<file path="src/rtl/mux_scan_pkg.sv">
// Shared types and constants for the mux scan sequencer and its dwell counter.
package mux_scan_pkg;

   localparam int NCH     = 4;
   localparam int SEL_W   = 2;
   localparam int DWELL_W = 4;

   typedef enum logic [1:0] {
      IDLE = 2'd0,
      SCAN = 2'd1,
      HOLD = 2'd2
   } state_t;

endpackage

</file>
<file path="src/rtl/dwell_counter.sv">
// Up-counter that runs 0..LAST while enabled, pulses tc on its final count
// and wraps to zero on that same edge. clr forces the count back to zero.
module dwell_counter #(
   parameter int          W    = 4,
   parameter logic [W-1:0] LAST = '0
) (
   input  logic clk,
   input  logic rst_n,
   input  logic clr,
   input  logic en,
   output logic tc
);

   logic [W-1:0] cnt_q, cnt_d;

   // Terminal count is only meaningful while the counter is actually running.
   always_comb begin
      tc = en && (cnt_q == LAST);
   end

   // Next count: clear wins, otherwise advance and wrap on terminal count.
   always_comb begin
      cnt_d = cnt_q;
      if (clr) begin
         cnt_d = '0;
      end else if (en) begin
         cnt_d = tc ? '0 : cnt_q + W'(1);
      end
   end

   // Count register.
   always_ff @(posedge clk or negedge rst_n) begin
      if (!rst_n) cnt_q <= '0;
      else        cnt_q <= cnt_d;
   end

endmodule

</file>
<file path="src/rtl/mux_scan_sequencer.sv">
// Steps the mux select through channels 0..3, holding each for DWELL cycles,
// samples the mux output at the end of each dwell and hands the assembled
// 4-bit frame downstream.
// Handshake: a frame transfers on a rising edge where frame_valid and
// frame_ready are both high; frame and frame_valid stay stable until then.
module mux_scan_sequencer
   import mux_scan_pkg::*;
#(
   parameter int DWELL = 2
) (
   input  logic             clk,
   input  logic             rst_n,
   input  logic             start,
   input  logic             cont,
   input  logic             y_in,
   output logic [SEL_W-1:0] sel,
   output logic [NCH-1:0]   frame,
   output logic             frame_valid,
   input  logic             frame_ready,
   output logic             busy
);

   localparam logic [DWELL_W-1:0] DWELL_LAST = DWELL_W'(DWELL - 1);

   state_t           state_q, state_d;
   logic [SEL_W-1:0] ch_q, ch_d;
   logic [NCH-2:0]   shadow_q, shadow_d;
   logic [NCH-1:0]   frame_q, frame_d;
   logic             frame_valid_q, frame_valid_d;
   logic             cnt_clr, cnt_en, cnt_tc;

   dwell_counter #(
      .W    (DWELL_W),
      .LAST (DWELL_LAST)
   ) u_dwell (
      .clk   (clk),
      .rst_n (rst_n),
      .clr   (cnt_clr),
      .en    (cnt_en),
      .tc    (cnt_tc)
   );

   // Next-state, channel stepping, sample capture and frame hand-off.
   always_comb begin
      state_d       = state_q;
      ch_d          = ch_q;
      shadow_d      = shadow_q;
      frame_d       = frame_q;
      frame_valid_d = frame_valid_q;
      cnt_clr       = 1'b0;
      cnt_en        = 1'b0;
      unique case (state_q)
         IDLE: begin
            if (start) begin
               state_d = SCAN;
               ch_d    = '0;
               cnt_clr = 1'b1;
            end
         end
         SCAN: begin
            cnt_en = 1'b1;
            if (cnt_tc) begin
               if (ch_q != SEL_W'(NCH - 1)) begin
                  shadow_d[ch_q] = y_in;
                  ch_d           = ch_q + SEL_W'(1);
               end else begin
                  // Last channel goes straight into the frame, skipping the shadow.
                  frame_d       = {y_in, shadow_q};
                  frame_valid_d = 1'b1;
                  state_d       = HOLD;
               end
            end
         end
         HOLD: begin
            if (frame_valid_q && frame_ready) begin
               frame_valid_d = 1'b0;
               ch_d          = '0;
               if (cont) begin
                  state_d = SCAN;
                  cnt_clr = 1'b1;
               end else begin
                  state_d = IDLE;
               end
            end
         end
         default: begin
            state_d = IDLE;
            ch_d    = '0;
         end
      endcase
   end

   // State, channel, shadow and output registers.
   always_ff @(posedge clk or negedge rst_n) begin
      if (!rst_n) begin
         state_q       <= IDLE;
         ch_q          <= '0;
         shadow_q      <= '0;
         frame_q       <= '0;
         frame_valid_q <= 1'b0;
      end else begin
         state_q       <= state_d;
         ch_q          <= ch_d;
         shadow_q      <= shadow_d;
         frame_q       <= frame_d;
         frame_valid_q <= frame_valid_d;
      end
   end

   // Outputs come straight from registers; the channel is parked at 0 in IDLE.
   always_comb begin
      sel         = ch_q;
      frame       = frame_q;
      frame_valid = frame_valid_q;
      busy        = (state_q != IDLE);
   end

endmodule

</file>
<file path="config.mk">
export PLATFORM = asap7
export DESIGN_NAME = mux_scan_sequencer
export DESIGN_NICKNAME = d
export VERILOG_FILES = /design/src/rtl/mux_scan_pkg.sv /design/src/rtl/dwell_counter.sv /design/src/rtl/mux_scan_sequencer.sv
export SDC_FILE = /design/constraint.sdc
export NUM_CORES = 1
export LEC_CHECK = 0
export BUFFER_PORTS_ARGS = -buffer_cell BUFx2_ASAP7_75t_R
export CAP_MARGIN = 15
export CORE_MARGIN = 1
export CORE_UTILIZATION = 30
export CORNER = BC
export CTS_BUF_LIST = BUFx4_ASAP7_75t_R BUFx8_ASAP7_75t_R
export DETAILED_ROUTE_END_ITERATION = 7
export GPL_TIMING_DRIVEN = 0
export PLACE_DENSITY = 0.6
export SYNTH_ARGS = -nofsm -noshare
export SYNTH_HDL_FRONTEND = slang
export SYNTH_HIERARCHICAL = 1
export SYNTH_MINIMUM_KEEP_SIZE = 0
export SYNTH_SLANG_ARGS = --single-unit
export TNS_END_PERCENT = 30
</file>
<file path="constraint.sdc">
# times in ps, capacitances in fF
create_clock -name clk -period 276 [get_ports clk]
set_clock_uncertainty 5 [all_clocks]
set_input_delay 69 -clock clk [delete_from_list [all_inputs] [get_ports clk]]
set_output_delay 69 -clock clk [all_outputs]
set_load 1 [all_outputs]
</file>
==> flow_summary.json, run 1 <==
{
  "outcome": "complete, no violations",
  "grt_pass1_vias": 904,
  "grt_max_degree": 17,
  "switching_share": 0.379,
  "die_height_um": 8.57,
  "overflow": 0,
  "yosys.area_share.simple": 0.291,
  "p_int_mw": 0.290,
  "root_buffer": "BUFx4",
  "dr.pass1.iters": 2,
  "dp_slack_ps": 36.3,
  "place.detailed.hpwl_um": 169,
  "synth_fa_ha_area_frac": 0,
  "path_class": "flop to flop",
  "clk_latency_ps": 38,
  "die_w_um": 8.57,
  "yosysTopAreaCellShare": 0.468,
  "yosysMostFrequentCell": "DFFASRHQNx1",
  "antenna_cells": 0,
  "cp-end-kind": "flop",
  "ys_seq_area_frac": 0.468,
  "p_per_area_nw_per_um2": 28500,
  "power_switching_mw": 0.177,
  "dp.cells": 166,
  "clock.fmax_mhz": 4140,
  "synth_area_um2": 12.9,
  "timing.rr.start": "state_q[1]",
  "pwr-share-seq": 0.348,
  "synth_compound_area_frac": 0.136,
  "io_pins": 14,
  "wirelength_um": 230,
  "worstSetupStartpoint": "state_q[1]",
  "drv_cap": 0,
  "fin_ws_ps": 34.4,
  "drtAntennaViolNets": 0,
  "vias_per_cell": 5.41,
  "area_growth_pct": 26.6,
  "fill_cells": 224,
  "dieArea_um2": 73.4,
  "finalCritPeriodShare": 0.875,
  "final_cells": 170,
  "fin_crit_ps": 242,
  "synthArstFlopShare": 1.00,
  "synth.top_cells.by_area": "DFFASRHQNx1 (47%), AND5x1 (5.4%), NOR2x1 (4.1%), AND2x2 (3.4%), AO21x1 (3.4%)",
  "synthTopCellsByCount": "DFFASRHQNx1 (16), INVx1 (10), AND5x1 (6), NOR2x1 (6)",
  "path_clk_slew_ps": 15,
  "wire_per_inst_um": 1.35,
  "synth_comb_area_leader": "simple AND/OR/NAND/NOR gates",
  "num_rows": 24,
  "worstPathArrival_ps": 262,
  "p_leak_nw": 8.15,
  "cts_tree": "built",
  "cts_num_sinks": 16,
  "core_um2": 42.3,
  "io_buffers": 13,
  "max-slew-margin-rel": 0.824,
  "initial_core_util": 0.306,
  "synth.distinct_cells": 27,
  "final-hold-violation-count": 0,
  "syn_area_per_cell_um2": 0.142,
  "path_max_fanout": 10,
  "synthFlopType": "DFFASRHQNx1",
  "worstMarginPinSlew_ps": 56.4,
  "gp_congestion": 0.474,
  "layout-drive-gt1-share": 0.328,
  "cts_hold_buf": 0,
  "final_nets": 129,
  "grt_pass1_wl_um": 405,
  "yosys_warnings": 33,
  "cts_resized": 0,
  "crit_required_ps": 297,
  "setup_viol": 0,
  "ir_worst_vdd_uv": 4520,
  "drv_slew": 0,
  "synth_seq_cells": 16,
  "p_comb_frac": 0.500,
  "clk_path_buf_depth": 2,
  "cts_max_level": 1,
  "drc": 0,
  "start_kind": "flop",
  "global_route.usage.total": 0.0422,
  "rsz0062_at_grt": "no",
  "synth_xor_area_frac": 0.0124,
  "hold_path_class": "input pin to asynchronous set/reset pin",
  "cts_setup_buffers": 0,
  "vias": 920,
  "synth_top_area_cell": "DFFASRHQNx1",
  "setup-tns-final_ps": 0,
  "numCtsBuffers": 3,
  "pwr-share-clk": 0.152,
  "drt_iter0_drc": 26,
  "p_total_mw": 0.467,
  "synthCells": 91
}
[placed cells by master (no fill, tap or decap)]
cell,instances
DFFASRHQNx1,16
TIEHIx1,16
BUFx2,13
INVx1,10
AND5x1,6
NOR2x1,6
OR3x1,5
AO21x1,5
AND2x2,5
NAND2x1,4
OA21x2,4
INVx2,3
AOI21x1,3
AND3x1,3
AO21x2,3
OR4x1,3
BUFx4,3
BUFx8,2
AND4x1,2
BUFx6f,1
INVx5,1
AND2x4,1
NAND3x1,1
OA211x2,1
AOI22x1,1
AND4x2,1
OR5x1,1
INVx3,1
XNOR2x2,1
[path summary, 6_finish.rpt]
| check | endpoint | slack, ps | cells after the start |
|---|---|---|---|
| min reg2reg | frame[1] | 34 | 1 |
| max reg2reg | frame[2] | 34 | 7 |
| max | frame[2] | 34 | 7 |
| min | frame[0] | 30 | 1 |
| max in group asynchronous | state_q[0] | 222 | 1 |
| min in group clk | frame[1] | 34 | 1 |
[sequential cells by signal, indices dropped and copies added, names as in the netlist]
name,cells
frame_valid,1
sel,2
frame,4
u_dwell/cnt_q,4
state_q,2
shadow_q,3
[power by group through the flow]
stage	combinational (mW)	clock (mW)	sequential (mW)
after global routing	0.246	0.0735	0.165
after floorplan	0.193	0	0.161
final	0.234	0.0709	0.163
after global placement	0.233	0	0.164
after CTS	0.235	0.0716	0.163
after detailed placement	0.235	0	0.165
[routing by layer]
metal / track usage / wire length (µm)
M7: 0 / 0
M3: 0.0797 / 111
M4: 0.0154 / 13
M2: 0.0968 / 99
M6: 0 / 0
M5: 0.0138 / 6
[logic make-up (layout without fill, tap and decap cells)]
logic type / after synthesis / after routing
simple gates: 38 / 38
buf+inv: 17 / 34
other cells: 2 / 16
xor+xnor: 1 / 1
compound gates: 17 / 17
flops: 16 / 16
[layout make-up]
cell class	instances	area [µm²]	area share
Inverter	15	0.787	0.0480
Clock buffer	4	0.481	0.0294
Buffer	2	0.321	0.0196
Tie cell	16	0.700	0.0427
Tap cell	48	1.40	0.0854
Multi-Input combinational cell	56	5.69	0.347
Timing Repair Buffer	13	0.948	0.0578
Sequential cell	16	6.07	0.370
[per-stage QoR]
step	hold slack (ps)	util	cell area, µm²
floorplan	34.5	-	13.6
CTS	31.7	0.387	16.4
finish	29.8	0.387	16.4
global route	31.2	0.387	16.4
detailed placement	35.7	0.376	15.9
global placement	35.4	0.376	15.9
[critical path: stages (launching register included)]
cell and delay (ps):
DFFASRHQNx1 48, BUFx8 24, AND2x4 21, AND5x1 40, INVx1 17, OR5x1 43
AND2x2 20, AOI21x1 8
Note: power is estimated with default switching activity, not from simulation.
==> run 2: changes to the inputs <==
--- a/config.mk
+++ b/config.mk
@@ -8,12 +8,12 @@
 export BUFFER_PORTS_ARGS = -buffer_cell BUFx2_ASAP7_75t_R
 export CAP_MARGIN = 15
 export CORE_MARGIN = 1
-export CORE_UTILIZATION = 30
+export CORE_UTILIZATION = 40
 export CORNER = BC
 export CTS_BUF_LIST = BUFx4_ASAP7_75t_R BUFx8_ASAP7_75t_R
 export DETAILED_ROUTE_END_ITERATION = 7
 export GPL_TIMING_DRIVEN = 0
-export PLACE_DENSITY = 0.6
+export PLACE_DENSITY = 0.72
 export SYNTH_ARGS = -nofsm -noshare
 export SYNTH_HDL_FRONTEND = slang
 export SYNTH_HIERARCHICAL = 1
==> flow_summary.json, run 2 (synthesis results as in run 1) <==
{
  "p_leak_nw": 8.00,
  "power_switching_mw": 0.173,
  "initial_core_util": 0.427,
  "die_height_um": 7.69,
  "drc": 0,
  "setup-tns-final_ps": 0,
  "path_class": "flop to flop",
  "utilization": 0.527,
  "worstPathBufferInverterCount": 2,
  "antenna_cells": 0,
  "drt_iter0_drc": 5,
  "p_comb_frac": 0.522,
  "cts_max_level": 1,
  "fill_cells": 176,
  "final_nets": 129,
  "cts_num_sinks": 16,
  "regArea_um2": 6.07,
  "io_pins": 14,
  "dp_slack_ps": 36.7,
  "drv_slew": 0,
  "p_int_mw": 0.274,
  "clk_latency_ps": 37,
  "global_route.usage.total": 0.0456,
  "crit_chain": "BUFx8 -> AND2x4 -> AND5x1 -> INVx1 -> OR5x1 -> AND2x2 -> AOI21x1",
  "start_kind": "flop",
  "dp.cells": 158,
  "place_area_um2": 15.7,
  "overflow": 0,
  "layout_common_cells": "DFFASRHQNx1 (16), TIEHIx1 (16), BUFx2 (13)",
  "critical_path.top_delay_family": "simple AND/OR/NAND/NOR gates",
  "hold_path_class": "input pin to asynchronous set/reset pin",
  "rsz0062_at_grt": "no",
  "layout-drive-gt1-share": 0.322,
  "clk_path_buf_depth": 2,
  "slowest_stage": "DFFASRHQNx1",
  "multi_input_area_um2": 5.69,
  "gp_congestion": 0.464,
  "cts_resized": 0,
  "outcome": "complete, no violations",
  "pwr-share-clk": 0.115,
  "slowest_delay_ps": 48,
  "num_rows": 20,
  "path_max_fanout": 10,
  "p_per_area_nw_per_um2": 28000,
  "final_area_um2": 16.0,
  "cp-end-kind": "flop",
  "dieArea_um2": 59.1,
  "final-hold-violation-count": 0,
  "worstMarginPinSlew_ps": 50.5,
  "area_growth_pct": 23.4,
  "p_total_mw": 0.447,
  "io_buffers": 13,
  "drtAntennaViolNets": 0,
  "drv_cap": 0,
  "place.detailed.hpwl_um": 157,
  "numCtsBuffers": 3,
  "clock.fmax_mhz": 4130,
  "grt_pass1_wl_um": 346,
  "wirelength_um": 210,
  "max-slew-margin-rel": 0.842,
  "cts_tree": "built",
  "fin_crit_ps": 242,
  "core_um2": 30.3,
  "root_buffer": "BUFx4",
  "grt_pass1_vias": 808,
  "worstPathArrival_ps": 261,
  "vias": 908,
  "hold_slack_ps": 31.5,
  "finalCritPeriodShare": 0.877,
  "cts_setup_buffers": 0,
  "switching_share": 0.386,
  "die_w_um": 7.69,
  "crit_required_ps": 295,
  "fin_ws_ps": 34.0,
  "path_clk_slew_ps": 14,
  "dr.pass1.iters": 2,
  "final_cells": 161,
  "ir_worst_vdd_uv": 11900,
  "setup_viol": 0,
  "cts_hold_buf": 0,
  "vias_per_cell": 5.64,
  "pwr-share-seq": 0.363,
  "wire_per_inst_um": 1.30,
  "grt_max_degree": 17
}
[run 2: routing by layer]
metal  track usage  wire length [µm]  vias to the layer above
M1               -                 -                      359
M2           0.108                89                      495
M3          0.0815                94                       45
M4          0.0163                18                        9
M5          0.0195                 7                        0
M6               0                 0                        0
M7               0                 0                        -
[run 2: power by group through the flow]
| stage | registers, mW | clock network (mW) | logic, mW |
|---|---|---|---|
| after floorplan | 0.161 | 0 | 0.193 |
| after detailed placement | 0.164 | 0 | 0.233 |
| final | 0.162 | 0.0516 | 0.233 |
| after CTS | 0.162 | 0.0529 | 0.234 |
| after global placement | 0.164 | 0 | 0.232 |
| after global routing | 0.165 | 0.0551 | 0.244 |
[run 2: final timing paths]
check,cells after the start,endpoint,from,slack (ps)
setup / recovery,7,frame[0],state_q[1],34
hold / removal,1,frame[0],rst_n,32
setup reg to reg,7,frame[0],state_q[1],34
hold reg to reg,1,frame[1],shadow_q[1],34
max in group asynchronous,1,frame_valid,rst_n,224
min in group clk,1,frame[1],shadow_q[1],34
[run 2: final cells by class]
cell class	instances	area share
plain buffers	2	0.0201
clock buffers	3	0.0192
inverters	15	0.0493
multi-input cells	56	0.356
flip-flops and latches	16	0.380
well taps	40	0.0730
tie cells	16	0.0438
repair buffers	13	0.0593
[run 2: worst reg2reg max path: cells and delay by family (launching register included)]
family	cells	stage delay, ps
flops	1	48
compound gates	1	8
buf+inv	2	43
simple gates	4	126
==> run 3: changes to the inputs <==
--- a/config.mk
+++ b/config.mk
@@ -13,7 +13,6 @@
 export CTS_BUF_LIST = BUFx4_ASAP7_75t_R BUFx8_ASAP7_75t_R
 export DETAILED_ROUTE_END_ITERATION = 7
 export GPL_TIMING_DRIVEN = 0
-export PLACE_DENSITY = 0.72
 export SYNTH_ARGS = -nofsm -noshare
 export SYNTH_HDL_FRONTEND = slang
 export SYNTH_HIERARCHICAL = 1
==> flow_summary.json, run 3 (synthesis results as in run 1) <==
{
  "wirelength_um": 217,
  "cts_max_level": 1,
  "dr_wl_m3_um": 101,
  "cts_hold_buf": 0,
  "critical_path.top_delay_family": "simple AND/OR/NAND/NOR gates",
  "grt_pass1_wl_um": 359,
  "dp_slack_ps": 36.3,
  "worstMarginPinSlew_ps": 51.1,
  "max-slew-margin-rel": 0.840,
  "slowest_stage": "DFFASRHQNx1",
  "die_w_um": 7.69,
  "drtAntennaViolNets": 0,
  "fin_ws_ps": 34.8,
  "root_buffer": "BUFx4",
  "drc": 0,
  "place.detailed.hpwl_um": 161,
  "rsz0062_at_grt": "no",
  "drt_iter0_drc": 14,
  "routedLengthm2_um": 93,
  "drv_cap": 0,
  "worstPathBufferInverterCount": 2,
  "io_pins": 14,
  "path_class": "flop to flop",
  "hold_path_class": "input pin to asynchronous set/reset pin",
  "worstPathArrival_ps": 260,
  "final_cells": 162,
  "cp-end-kind": "flop",
  "ir_worst_vdd_uv": 14600,
  "wire_per_inst_um": 1.34,
  "io_buffers": 13,
  "grt_pass1_vias": 821,
  "route.m4.wl_um": 15,
  "numCtsBuffers": 3,
  "outcome": "complete, no violations",
  "p_leak_nw": 8.15,
  "start_kind": "flop",
  "path_max_fanout": 10,
  "finalCritPeriodShare": 0.874,
  "dp.cells": 158,
  "clk_latency_ps": 37,
  "setup_viol": 0,
  "layout-drive-gt1-share": 0.328,
  "antenna_cells": 0,
  "final-hold-violation-count": 0,
  "cts_num_sinks": 16,
  "dr.pass1.iters": 2,
  "p_total_mw": 0.465,
  "die_height_um": 7.69,
  "p_per_area_nw_per_um2": 28800,
  "area_growth_pct": 24.8,
  "overflow": 0,
  "vias": 883,
  "final_area_um2": 16.2,
  "fin_crit_ps": 241,
  "drv_slew": 0,
  "global_route.usage.total": 0.0484,
  "crit_chain": "BUFx8 -> AND2x4 -> AND5x1 -> INVx1 -> OR5x1 -> AND2x2 -> AOI21x1",
  "cts_resized": 0,
  "setup-tns-final_ps": 0,
  "clk_path_buf_depth": 2,
  "vias_per_cell": 5.45,
  "layout_common_cells": "DFFASRHQNx1 (16), TIEHIx1 (16), BUFx2 (13)",
  "grt_max_degree": 17,
  "cts_tree": "built",
  "gp_congestion": 0.488,
  "initial_core_util": 0.427,
  "slowest_delay_ps": 47,
  "clock.fmax_mhz": 4150,
  "place_area_um2": 15.7,
  "final_nets": 129,
  "crit_required_ps": 295,
  "dieArea_um2": 59.1,
  "num_rows": 20,
  "core_um2": 30.3,
  "path_clk_slew_ps": 14,
  "cts_setup_buffers": 0
}
[run 3: cell count changes in the layout (fill, tap and decap cells not counted)]
cell	delta
BUFx8	+1
[run 3: worst paths after layout]
| kind | start | end | slack [ps] | cells after the start |
|---|---|---|---|---|
| worst max-delay path | state_q[1] | frame[2] | 35 | 7 |
| worst min-delay path | rst_n | frame[3] | 31 | 1 |
| worst max register to register | state_q[1] | frame[2] | 35 | 7 |
| worst min register to register | shadow_q[2] | frame[2] | 35 | 1 |
| max in group asynchronous | rst_n | frame_valid | 225 | 1 |
| min in group clk | shadow_q[2] | frame[2] | 35 | 1 |
[run 3: worst reg2reg max path: cells and delay by family, from the launching register on]
kind,cells,stage delay [ps]
AO/OA/AOI/OAI,1,8
buffers and inverters,2,42
flip-flops,1,47
AND/OR/NAND/NOR,4,126
[run 3: area by class of cell]
class	count	area (µm²)
plain buffers	2	0.321
multi-input cells	56	5.69
well taps	40	1.17
clock buffers	4	0.481
inverters	15	0.787
tie cells	16	0.700
repair buffers	13	0.948
flip-flops and latches	16	6.07
fillers	179	14.2
[run 3: metrics by stage]
stage,hold WS [ps],utilization
floorplan,34.5,-
global route,31.6,0.533
finish,31.4,0.533
detailed placement,35.8,0.517
global placement,35.6,0.517
CTS,31.8,0.533
[run 3: routing by layer]
metal / track usage / vias up / share of wire
M6: 0 / 0 / 0
M2: 0.107 / 482 / 0.43
M4: 0.0205 / 9 / 0.069
M3: 0.0900 / 32 / 0.47
M7: 0 / - / 0
M1: - / 360 / -
M5: 0.0209 / 0 / 0.028
[run 3: where the power goes]
part | switching (mW) | internal (mW) | total, mW | leakage (nW)
registers | 0.0333 | 0.129 | 0.163 | 1.81
clock network | 0.0277 | 0.0422 | 0.0699 | 0.381
logic | 0.114 | 0.119 | 0.232 | 5.96
